<file path="config.mk">
export PLATFORM = asap7
export DESIGN_NAME = macc_dot_product_ctrl
export DESIGN_NICKNAME = d
export VERILOG_FILES = /design/src/rtl/macc_dot_product_ctrl.sv
export SDC_FILE = /design/constraint.sdc
export NUM_CORES = 1
export LEC_CHECK = 0
export BUFFER_PORTS_ARGS = -buffer_cell BUFx4_ASAP7_75t_R
export CAP_MARGIN = 10
export CORE_UTILIZATION = 35
export CORNER = TC
export DETAILED_ROUTE_END_ITERATION = 16
export HOLD_SLACK_MARGIN = 6.0
export PLACE_DENSITY = 0.66
export SLEW_MARGIN = 20
export SYNTH_ARGS = -nofsm -noshare
export SYNTH_HDL_FRONTEND = slang
export SYNTH_SLANG_ARGS = --single-unit
</file>
<file path="constraint.sdc">
# times in ps, capacitances in fF
create_clock -name clk -period 390 [get_ports clk]
set_input_delay 39 -clock clk [delete_from_list [all_inputs] [get_ports clk]]
set_output_delay 39 -clock clk [all_outputs]
set_load 5 [all_outputs]
</file>
<file path="src/rtl/macc_dot_product_ctrl.sv">
// Dot-product sequencer: streams operand pairs from two sync-read RAMs into an
// external latency-1 MAC, drains the MAC pipeline and presents the sum on a valid/ready port.
module macc_dot_product_ctrl #(
  parameter int DATA_W = 16,
  parameter int ADDR_W = 8,
  parameter int ACC_W  = 48
) (
  input  logic              clk,
  input  logic              rst,
  input  logic              start,
  input  logic [ADDR_W-1:0] len,
  input  logic [ADDR_W-1:0] x_base,
  input  logic [ADDR_W-1:0] y_base,
  output logic              busy,
  output logic              rd_en,
  output logic [ADDR_W-1:0] x_addr,
  output logic [ADDR_W-1:0] y_addr,
  input  logic [DATA_W-1:0] x_data,
  input  logic [DATA_W-1:0] y_data,
  output logic              mac_clr,
  output logic [DATA_W-1:0] mac_a,
  output logic [DATA_W-1:0] mac_b,
  input  logic [ACC_W-1:0]  mac_acc,
  output logic [ACC_W-1:0]  result,
  output logic              result_valid,
  input  logic              result_ready
);

  typedef enum logic [2:0] {IDLE, CLEAR, ISSUE, DRAIN, DONE} state_t;

  state_t            state, state_nxt;
  logic [ADDR_W-1:0] len_r, x_base_r, y_base_r;
  logic [ADDR_W-1:0] idx, idx_nxt;
  logic [1:0]        drain_cnt, drain_cnt_nxt;
  logic              capture;
  logic              vld_p1;

  // Command parameters are held for the whole command; only written in IDLE.
  always_ff @(posedge clk) begin
    if (state == IDLE && start) begin
      len_r    <= len;
      x_base_r <= x_base;
      y_base_r <= y_base;
    end
  end

  always_ff @(posedge clk or posedge rst) begin
    if (rst) begin
      state     <= IDLE;
      idx       <= '0;
      drain_cnt <= '0;
      mac_clr   <= 1'b0;
      vld_p1    <= 1'b0;
      result    <= '0;
    end else begin
      state     <= state_nxt;
      idx       <= idx_nxt;
      drain_cnt <= drain_cnt_nxt;
      mac_clr   <= (state_nxt == CLEAR);
      vld_p1    <= rd_en;
      if (capture) result <= mac_acc;
    end
  end

  always_comb begin
    state_nxt     = state;
    idx_nxt       = idx;
    drain_cnt_nxt = drain_cnt;
    capture       = 1'b0;
    case (state)
      IDLE: begin
        if (start) begin
          state_nxt = CLEAR;
          idx_nxt   = '0;
        end
      end
      CLEAR: begin
        drain_cnt_nxt = '0;
        state_nxt     = (len_r != '0) ? ISSUE : DRAIN;
      end
      ISSUE: begin
        idx_nxt = idx + 1'b1;
        if (idx == len_r - 1'b1) state_nxt = DRAIN;
      end
      DRAIN: begin
        // Three cycles: RAM read, MAC input register, accumulate.
        drain_cnt_nxt = drain_cnt + 1'b1;
        if (drain_cnt == 2'd2) begin
          capture   = 1'b1;
          state_nxt = DONE;
        end
      end
      DONE: begin
        if (result_ready) state_nxt = IDLE;
      end
      default: state_nxt = IDLE;
    endcase
  end

  assign busy         = (state != IDLE);
  assign rd_en        = (state == ISSUE);
  assign x_addr       = rd_en ? x_base_r + idx : '0;
  assign y_addr       = rd_en ? y_base_r + idx : '0;
  assign result_valid = (state == DONE);

  // ---- p1: read data returns; zero operands keep the MAC idle otherwise ----
  assign mac_a = vld_p1 ? x_data : '0;
  assign mac_b = vld_p1 ? y_data : '0;

endmodule

</file>
* Word level (Yosys, flattened, before mapping)
Index checks and enable logic that the tools add are counted.
** Storage, ports and cells
- Register bits after elaboration :: 87
- Input port bits :: 108
- Logic and storage cells :: 44
- Output and inout port bits :: 100
** Cells by class
- Equality and inequality tests :: 8
- $add $sub $neg :: 5
- Reduce and logical (&&, ||, !) cells :: 7
- Muxes and demuxes :: 15
** Operators with widths (number)
- two-way mux 16 bit :: 2
- two-way mux 8 bit :: 3
- adder 8 bit :: 2
- one-hot mux 8 bit (2 select lines) :: 1
- one-hot mux 3 bit (5 select lines) :: 1
- two-way mux 3 bit :: 4
- adder 8 x 1 -> 8 bit (second input constant) :: 1
- == test 8 bit :: 1
- nonzero test 8 bit :: 1
- subtractor 8 x 1 -> 8 bit (second input constant) :: 1
- == test 3 x 1 -> 1 bit (second input constant) :: 2
- == test 3 x 2 -> 1 bit (second input constant) :: 2
- one-hot mux 2 bit (2 select lines) :: 1
- nonzero test 2 bit :: 2
- == test 3 bit (second input constant) :: 1
- zero test 3 bit :: 1
- two-way mux 1 bit :: 3
- nonzero test 3 bit :: 1
- adder 2 x 1 -> 2 bit (second input constant) :: 1
- == test 2 bit (second input constant) :: 1
- != test 2 bit (second input constant) :: 1
- AND reduction 2 bit :: 1
- logical AND 1 bit :: 1

* Longest topological paths before layout
Gate-level depths: netlist of run 1.
- Word-level depth :: 5
- Gate-level depth with buffers :: 9
- Mapped depth without buffers :: 8

* Least setup slack after synthesis of run 1
No wires, ideal clock.
- Path type :: register to output
- Start point :: register idx[1]
- End point :: output x_addr[6]
- Arrival time :: 320.1 ps
- Required time :: 351.0 ps
- Setup slack :: 30.9 ps
- Stages on the path, launching flop included :: 10
- Path buffers :: 1
- Cells stage by stage :: DFFASRHQNx1 -> BUFx3 -> OA22x2 -> OA22x2 -> NOR2x1 -> OAI21x1 -> AO21x1 -> FAx1 -> XNOR2x2 -> AND2x2
** On the way
- Cells in the longest elaborated chain, start to end :: 2
** RTL lines
- start: declaration :: line 33 : logic [ADDR_W-1:0] idx, idx_nxt;
- start signal: assignment :: line 57 : idx <= idx_nxt;
- adder 8 bit :: line 102 : assign x_addr = rd_en ? x_base_r + idx : '0;
- two-way mux 8 bit :: line 102
- end: declaration :: line 16 : output logic [ADDR_W-1:0] x_addr,
No other way between the ends.

* Final worst setup path of run 1
- Start point :: register idx[1]
- End point :: output y_addr[6]
** On the way
- Cells in the longest elaborated chain, start to end :: 2
** RTL lines
- adder 8 bit :: line 103 : assign y_addr = rd_en ? y_base_r + idx : '0;
- two-way mux 8 bit :: line 103
- end: declaration :: line 17 : output logic [ADDR_W-1:0] y_addr,
No other way between the ends.

==> out/summary.txt, run 1 <==
Drt wl/cell: 1.743 µm
CP cell instances: OA22x2 -> OA22x2 -> NOR2x2 -> OAI21x1 -> AO21x1 -> FAx1 -> XNOR2x2 -> AND2x4 -> BUFx6f
CTS Root Cell: BUFx4
Rows: 52
Core Area: 198.6 µm²
Synthesized cell area: 70.63 µm²
Final Setup Violations: 6
Clock transition at path regs: 29 ps
Max incr delay on CP: 81 ps
Period utilization: 106.4%
Hold Path Class: in -> reg
Fin. Hold Viols: 0
Routability cong.: 0.5496
# clock sinks: 87
Ys async rst share: 72.41%
Post-synth cell types: 32
CTS tree: built
Cell family contributing the most delay on the critical path: compound AO/OA/AOI/OAI gates
IO Pins: 208
Arrival time at the worst endpoint: 376 ps
Slew headroom: 30.19%
CP Launch Type: register
Pre-CTS WS: 32.92 ps
Clk_skew: 4.410 ps
Global-route wire length before repair: 2705 µm
CP Capture Type: output port
Starting Density: 35.56%
Total wire length: 1691 µm
Num CTS Buffers: 9
Fin area: 104.4 µm²
# DRC: 0
Register area share after synthesis: 43.72%
Cell leakage power: 0.08424 µW
Largest net degree at the start of global routing: 69
Clk Latency, worst-skew pair: 66 ps
Syn avg cell area: 0.1358 µm²
Outcome: finished with violations
WS Path Type: reg -> out
CP dominant cell by count: OA22x2
Achievable Freq: 2409 MHz
Via/cell ratio: 5.875
Count of filler cells inserted in the layout: 964
MaxCap Viol Count: 0
Post-route ant nets: 0
Number of global-route vias before repair: 5655
RSZ-0062 raised after global routing: yes
Yosys warnings: 1
Failing checks: setup timing
Slew Viols, Final: 0
Share of cells above drive strength 1: 55.20%
Peak VDD IR: 3994 µV
Post-layout min period: 415.1 ps
H-tree depth: 3
Post-synth top flop: DFFASRHQNx1
Slowest library cell on the worst path: DFFASRHQNx1
Commonest cells post-synth: INVx1 (65), DFFASRHQNx1 (63), NAND2x1 (58)
Deepest clock path buffer count: 2
Initial DRC count: 125
Critical path peak fanout: 6
# diodes: 0
PwrDens: 19540 mW/mm²
Data required time of the critical path: 351 ps
# port buffers: 207
CP bufs+invs: 1
Detailed Routing Iterations Pass 1: 3
Synth Instances: 520
Area Overhead vs Synth: 47.81%
Worst Max-Slew Pin Slew: 223.4 ps
Largest cells by area after synthesis: DFFASRHQNx1 (34%), DFFHQNx1 (9.9%), OA21x2 (7.9%)
Global Route Usage Sum: 7.833%
Yosys reg bits: 87
Die area: 262.6 µm²
GR Overflow Total: 0
Most numerous cell in the Yosys netlist: INVx1
Nets: 975
Final WS setup: -25.12 ps
DP Area: 95.97 µm²
DR vias: 5699
Yosys top cell by area: DFFASRHQNx1
DIE WIDTH: 16.21 µm
Hpwl dp: 1268 µm
Synth top area share: 33.82%
Die boundary height: 16.21 µm
registers in the layout, indices dropped and copies added, names as in the netlist:
name	count
idx	8
state	3
len_r	8
vld_p1	1
x_base_r	8
y_base_r	8
mac_clr	1
drain_cnt	2
result	48
tightest hold or removal path, stage by stage:
cell and delay (ps):
BUFx2 13, BUFx4 21, OR3x1 15, NAND2x1 8
through the flow:
| stage | utilization (%) | setup TNS (ps) | power, µW | hold slack, ps | instances |
|---|---|---|---|---|---|
| floorplan | - | 0 | 1502 | 47.20 | 582 |
| global placement | 48.31 | 0 | 1840 | 65.95 | 874 |
| detailed placement | 48.31 | 0 | 1847 | 66.86 | 874 |
| CTS | 52.33 | -145.7 | 2047 | 10.86 | 967 |
| global route | 52.55 | -172.9 | 2110 | 7.705 | 970 |
| finish | 52.55 | -95.37 | 2040 | 13.44 | 970 |
layer usage:
layer  GRT usage (%)  wire length [µm]
M6                 0                 0
M2             17.96               630
M3             14.70               762
M4             2.600               185
M7                 0                 0
M5             3.320               112
cells in the final DEF, fill, tap and decap left out, drive strengths merged, types with 3 or more instances in the layout:
cell type,n
BUF,309
INV,73
DFFASRHQN,63
TIEHI,63
NAND2,58
OA21,55
AND2,55
AO21,38
NOR2,30
DFFHQN,24
XNOR2,20
OAI21,11
OR2,9
OR3,8
XOR2,7
AND3,6
OR4,6
AND4,6
OA22,6
FA,6
AND5,3
power breakdown:
| group | internal (µW) | switching [µW] |
|---|---|---|
| combinational | 669 | 621 |
| sequential | 459 | 127 |
| clock | 62.1 | 102 |
worst paths after layout:
path	start	endpoint	slack, ps	cells after the start
min in group asynchronous	rst	result[6]	21	3
min reg2reg	drain_cnt[1]	drain_cnt[1]	65	1
max reg2reg	state[1]	result[41]	94	6
max	idx[1]	y_addr[6]	-25	9
max in group asynchronous	rst	result[35]	306	3
min	result_ready	state[2]	13	4
logic make-up (layout without fill, tap and decap cells):
logic type	Yosys count	in the layout	share of synthesized area (%)
DFF	87	87	43.72
buffers and inverters	99	383	8.237
and+or+nand+nor	184	184	23.37
xor gates and xnor gates	27	27	6.131
other	1	63	0.06193
AOI/OAI and AO/OA	114	114	16.37
adders and majority gates	8	8	2.106
layout make-up:
| class | count | area, µm² | area share (%) |
|---|---|---|---|
| repair buffers | 299 | 28.55 | 27.35 |
| inverters | 68 | 3.120 | 2.989 |
| clock inverters | 6 | 0.8165 | 0.7821 |
| flip-flops and latches | 87 | 30.88 | 29.58 |
| tie cells | 63 | 2.756 | 2.640 |
| well taps | 104 | 3.033 | 2.905 |
| clock buffers | 10 | 1.123 | 1.075 |
| multi-input cells | 333 | 34.12 | 32.68 |
repair_timing:
item,in CTS,in global routing
setup endpoints to repair,8,8
endpoints found under the hold margin,73,0
hold buffers,73,0
pin swaps,14,9
cloned,0,0
gates resized for setup,14,2
setup buffers,4,3
(Power assumes the default switching activity.)
==> run 2, diff against run 1 <==
--- a/config.mk
+++ b/config.mk
@@ -5,13 +5,13 @@
 export SDC_FILE = /design/constraint.sdc
 export NUM_CORES = 1
 export LEC_CHECK = 0
-export BUFFER_PORTS_ARGS = -buffer_cell BUFx4_ASAP7_75t_R
 export CAP_MARGIN = 10
 export CORE_UTILIZATION = 35
 export CORNER = TC
 export DETAILED_ROUTE_END_ITERATION = 16
+export DONT_BUFFER_PORTS = 1
 export HOLD_SLACK_MARGIN = 6.0
-export PLACE_DENSITY = 0.66
+export PLACE_DENSITY = 0.56
 export SLEW_MARGIN = 20
 export SYNTH_ARGS = -nofsm -noshare
 export SYNTH_HDL_FRONTEND = slang
==> out/summary.txt, run 2 (same netlist as run 1, synthesis figures left out) <==
Outcome: finished with violations
Failing checks: setup timing
Final non-filler cell total: 909
Total wire length: 1640 µm
Largest net degree at the start of global routing: 48
Clk Latency, worst-skew pair: 65 ps
Max reg flops: 48
Clk pwr share: 8.1%
Share of cells above drive strength 1: 51.93%
CTS Root Cell: BUFx4
CP Capture Type: output port
DP Cell Count: 667
# diodes: 0
Data required time of the critical path: 351 ps
Detailed Routing Iterations Pass 1: 4
Num CTS Buffers: 9
Slowest library cell on the worst path: DFFASRHQNx1
Worst Max-Slew Pin Slew: 184.4 ps
Worst hold stages: 3
Die area: 262.6 µm²
WL M4: 155 µm
Global-route wire length before repair: 2481 µm
Nets: 914
H-tree depth: 3
Arrival time at the worst endpoint: 357 ps
Global Route Usage Sum: 7.206%
Critical path peak fanout: 7
Post-layout min period: 396.4 ps
Rows: 52
Most common cell after layout, fill and taps aside: BUFx2
Via/cell ratio: 6.042
Peak VDD IR: 3610 µV
Core Area: 198.6 µm²
Post-route ant nets: 0
Hold Path Class: in -> reg
RSZ-0062 raised after global routing: yes
Drt wl/cell: 1.804 µm
Count of filler cells inserted in the layout: 951
WS Path Type: reg -> out
GR Overflow Total: 0
Net Sw Power: 843.0 µW
Period utilization: 101.7%
# port buffers: 0
Multi-input gate area: 34.29 µm²
CP Launch Type: register
Cell leakage power: 0.06866 µW
WL M3: 778 µm
Largest reg by FF count: result
Final Setup Violations: 2
Fin. Hold Viols: 0
DR vias: 5492
Gate power share: 61.0%
Wire length on M2: 588 µm
# clock sinks: 87
Pre-CTS WS: 37.52 ps
CP dominant cell by count: OA22x2
Max incr delay on CP: 60 ps
Slew Viols, Final: 0
PwrDens: 20150 mW/mm²
# DRC: 0
Final WS setup: -6.436 ps
Hpwl dp: 1141 µm
MaxCap Viol Count: 0
DIE WIDTH: 16.21 µm
Routability cong.: 0.5542
Pint: 1054 µW
Area Overhead vs Synth: 33.30%
Sequential Area: 30.88 µm²
Starting Density: 35.56%
Die boundary height: 16.21 µm
Cell family contributing the most delay on the critical path: compound AO/OA/AOI/OAI gates
WP depth: 9
Initial DRC count: 79
Switching Fraction: 44.43%
Clk_skew: 4.171 ps
IO Pins: 208
Clock transition at path regs: 29 ps
CTS tree: built
CP cell instances: BUFx3 -> OA22x2 -> OA22x2 -> NOR2x2 -> OAI21x1 -> AO21x1 -> FAx1 -> XNOR2x2 -> AND2x4
Achievable Freq: 2522 MHz
Deepest clock path buffer count: 2
Slew headroom: 42.38%
Commonest non-fill, non-tap cells in the layout: BUFx2 (219), INVx1 (63), DFFASRHQNx1 (63), TIEHIx1 (63), NAND2x1 (58)
R2R cell count: 7
Number of global-route vias before repair: 5156
CP bufs+invs: 1
Sequential power share: 30.9%
## run 2: cell types whose count changed in the layout (fill, tap and decap cells not counted)
cell,previous run,this run
BUFx2,73,219
CKINVDCx5p33,0,1
BUFx10,2,0
INVx2,3,4
BUFx3,17,12
INVx5,2,0
AND2x4,2,5
INVx3,2,3
BUFx4,210,9
AND2x2,53,50
INVx4,0,1
INVx1,64,63
## run 2: power by group through the flow
stage | registers, µW | logic (µW) | clock network, µW
after floorplan | 576 | 926 | 0
after global placement | 599 | 962 | 0
after detailed placement | 602 | 964 | 0
after CTS | 588 | 1130 | 160
after global routing | 597 | 1200 | 169
final | 587 | 1160 | 154
## run 2: path summary, 6_finish.rpt
check                             startpoint      endpoint  slack (ps)
worst max register to register      state[1]     result[4]          66
min in group asynchronous                rst      state[1]          15
worst min register to register  drain_cnt[1]  drain_cnt[1]          63
worst max-delay path                  idx[1]     y_addr[6]          -6
max in group asynchronous                rst    result[18]         264
worst min-delay path             mac_acc[12]    result[12]          10
## run 2: layer usage
layer	part of all wire [%]	GRT usage, %
M5	7.1	3.118
M4	9.5	3.257
M3	47	13.92
M7	0	0
M6	0	0
M2	36	15.19
## run 2: worst reg2reg max path, stage delays in order (launching register included)
cell         delay (ps)
DFFASRHQNx1          86
INVx1                25
NAND2x1              17
OR3x1                70
BUFx6f               51
NAND2x1              21
OA21x2               23
BUFx2                17
## run 2: cell type report
| cell class | count | share of cell area, % |
|---|---|---|
| clock buffer | 9 | 0.9757 |
| clock inverter | 7 | 1.162 |
| inverter | 68 | 3.330 |
| multi-input combinational | 333 | 36.43 |
| sequential | 87 | 32.80 |
| tap | 104 | 3.221 |
| tie | 63 | 2.927 |
| timing repair buffer | 238 | 19.16 |
## run 2: timing repair
action,in CTS,in global routing
hold endpoints to repair,114,112
pin swaps,4,0
hold buffers,139,80
gates resized for setup,7,1
setup buffers,2,5
endpoints found under the setup margin,6,8
## run 2: through the flow
| step | instance area, µm² | power (µW) | setup TNS [ps] | hold slack, ps | util [%] |
|---|---|---|---|---|---|
| detailed placement | 75.07 | 1566 | 0 | 47.49 | 37.79 |
| global route | 94.14 | 1969 | -102.7 | 6.020 | 47.39 |
| CTS | 87.76 | 1875 | -31.18 | -26.92 | 44.18 |
| floorplan | 73.34 | 1502 | 0 | 47.20 | - |
| finish | 94.14 | 1897 | -12.84 | 10.48 | 47.39 |
| global placement | 75.07 | 1561 | 0 | 47.35 | 37.79 |
==> run 3, diff against run 2 <==
--- a/config.mk
+++ b/config.mk
@@ -6,12 +6,13 @@
 export NUM_CORES = 1
 export LEC_CHECK = 0
 export CAP_MARGIN = 10
-export CORE_UTILIZATION = 35
+export CORE_UTILIZATION = 63
 export CORNER = TC
+export CTS_CLUSTER_SIZE = 16
 export DETAILED_ROUTE_END_ITERATION = 16
 export DONT_BUFFER_PORTS = 1
 export HOLD_SLACK_MARGIN = 6.0
-export PLACE_DENSITY = 0.56
+export PLACE_DENSITY = 0.86
 export SLEW_MARGIN = 20
 export SYNTH_ARGS = -nofsm -noshare
 export SYNTH_HDL_FRONTEND = slang
==> out/summary.txt, run 3 (same netlist as run 1, synthesis figures left out) <==
Hold Path Sink: state[2]
Data required time of the critical path: 351 ps
Fin area: 93.24 µm²
Die area: 158.4 µm²
Cell leakage power: 0.06880 µW
Clk Latency, worst-skew pair: 69 ps
Max reg flops: 48
Core Area: 108.0 µm²
Most common cell after layout, fill and taps aside: BUFx2
GR Overflow Total: 0
Failing checks: setup timing
Fin. Hold Viols: 0
Global-route wire length before repair: 2542 µm
Number of global-route vias before repair: 5187
Reg2reg setup slack: 36 ps
Critical path peak fanout: 5
Hold Startpoint: result_ready
Worst hold stages: 5
Pint: 1048 µW
Tot Pwr: 1916 µW
Sequential power share: 30.9%
Reg2reg start: state[1]
Setup TNS: -75.65 ps
Via/cell ratio: 6.672
PwrDens: 20550 mW/mm²
DP Area: 73.99 µm²
CTS tree: built
WS Path Type: reg -> out
Clock transition at path regs: 43 ps
# clock sinks: 87
Starting Density: 65.37%
Achievable Freq: 2436 MHz
Die boundary height: 12.59 µm
Area Overhead vs Synth: 32.02%
Switching Fraction: 45.31%
Largest net degree at the start of global routing: 98
Commonest non-fill, non-tap cells in the layout: BUFx2 (234), INVx1 (63), DFFASRHQNx1 (63), TIEHIx1 (63), NAND2x1 (58)
CP dominant cell by count: OA22x2
Routability cong.: 0.5695
Max incr delay on CP: 85 ps
IO Pins: 208
DIE WIDTH: 12.59 µm
# DRC: 0
Cell family contributing the most delay on the critical path: compound AO/OA/AOI/OAI gates
Deepest clock path buffer count: 2
Slowest library cell on the worst path: DFFASRHQNx1
Nets: 918
# port buffers: 0
Slew headroom: 40.32%
Final WS setup: -20.56 ps
Largest reg by FF count: result
Rows: 38
Peak VDD IR: 11490 µV
MaxCap Viol Count: 0
Final Setup Violations: 6
Arrival time at the worst endpoint: 372 ps
Clk_skew: 8.160 ps
Hpwl dp: 1023 µm
Detailed Routing Iterations Pass 1: 3
CP cell instances: OA22x2 -> OA22x2 -> NOR2x2 -> OAI21x1 -> AO21x1 -> FAx1 -> XNOR2x2 -> AND2x4
# diodes: 0
Gate power share: 61.8%
Hold Path Class: in -> reg
RSZ-0062 raised after global routing: yes
Initial DRC count: 128
Clk pwr share: 7.3%
CTS Root Cell: BUFx2
Total wire length: 1887 µm
Slew Viols, Final: 0
CP bufs+invs: 0
R2R cell count: 7
DR vias: 5905
Share of cells above drive strength 1: 52.16%
Num CTS Buffers: 9
Post-route ant nets: 0
H-tree depth: 3
Drt wl/cell: 2.132 µm
CP Launch Type: register
Worst hold slack: 15.69 ps
Net Sw Power: 868.0 µW
Outcome: finished with violations
Period utilization: 105.3%
Final Core Density: 86.30%
Worst Max-Slew Pin Slew: 191.0 ps
Reg2reg end: result[13]
CP Capture Type: output port
Global Route Usage Sum: 12.10%
Post-layout min period: 410.6 ps
run 3: worst min-delay path, delay by kind of cell:
family	cells	cell delay (ps)
and+or+nand+nor	2	20
buffers and inverters	3	47
run 3: power by group through the flow:
| stage | Combinational [µW] | Clock, µW | Sequential [µW] |
|---|---|---|---|
| after floorplan | 926 | 0 | 576 |
| after global placement | 943 | 0 | 599 |
| after detailed placement | 954 | 0 | 602 |
| after CTS | 1110 | 139 | 584 |
| after global routing | 1220 | 149 | 600 |
| final | 1180 | 141 | 592 |
run 3: metal layers:
layer	part of all wire [%]	routed length (µm)	vias up	global-route usage, %
M4	12	225	135	3.895
M5	6.5	122	0	6.081
M2	30	561	3077	24.33
M7	0	0	-	0
M1	-	-	2134	-
M6	0	0	0	0
M3	52	979	559	25.12
run 3: stage by stage:
step / worst slack (ps) / instances
global route: -31.99 / 885
CTS: -13.87 / 788
global placement: 33.27 / 632
finish: -20.56 / 885
floorplan: 30.86 / 582
detailed placement: 29.36 / 634
run 3: final cells by class:
cell class | instances | area (µm²)
Multi-Input combinational cell | 333 | 34.23
Sequential cell | 87 | 30.88
Timing Repair Buffer | 242 | 18.62
Fill cell | 392 | 14.80
Inverter | 68 | 3.135
Tie cell | 63 | 2.756
Tap cell | 76 | 2.216
Clock buffer | 14 | 1.239
Clock inverter | 2 | 0.1604
run 3: how the worst max path moves through the flow:
stage	endpoint	startpoint	cells after the start
after floorplan	x_addr[6]	idx[1]	9
after global placement	y_addr[6]	idx[1]	8
after detailed placement	y_addr[6]	idx[1]	8
after CTS	y_addr[6]	idx[1]	9
after global routing	y_addr[6]	idx[1]	9
final	x_addr[6]	idx[0]	8
run 3: what timing repair did:
| item | in CTS | in global routing |
|---|---|---|
| pin swaps | 5 | 0 |
| setup buffers | 5 | 7 |
| hold buffers | 133 | 90 |
| endpoints found under the setup margin | 8 | 8 |
| hold endpoints to repair | 95 | 72 |
| gates resized for setup | 7 | 1 |
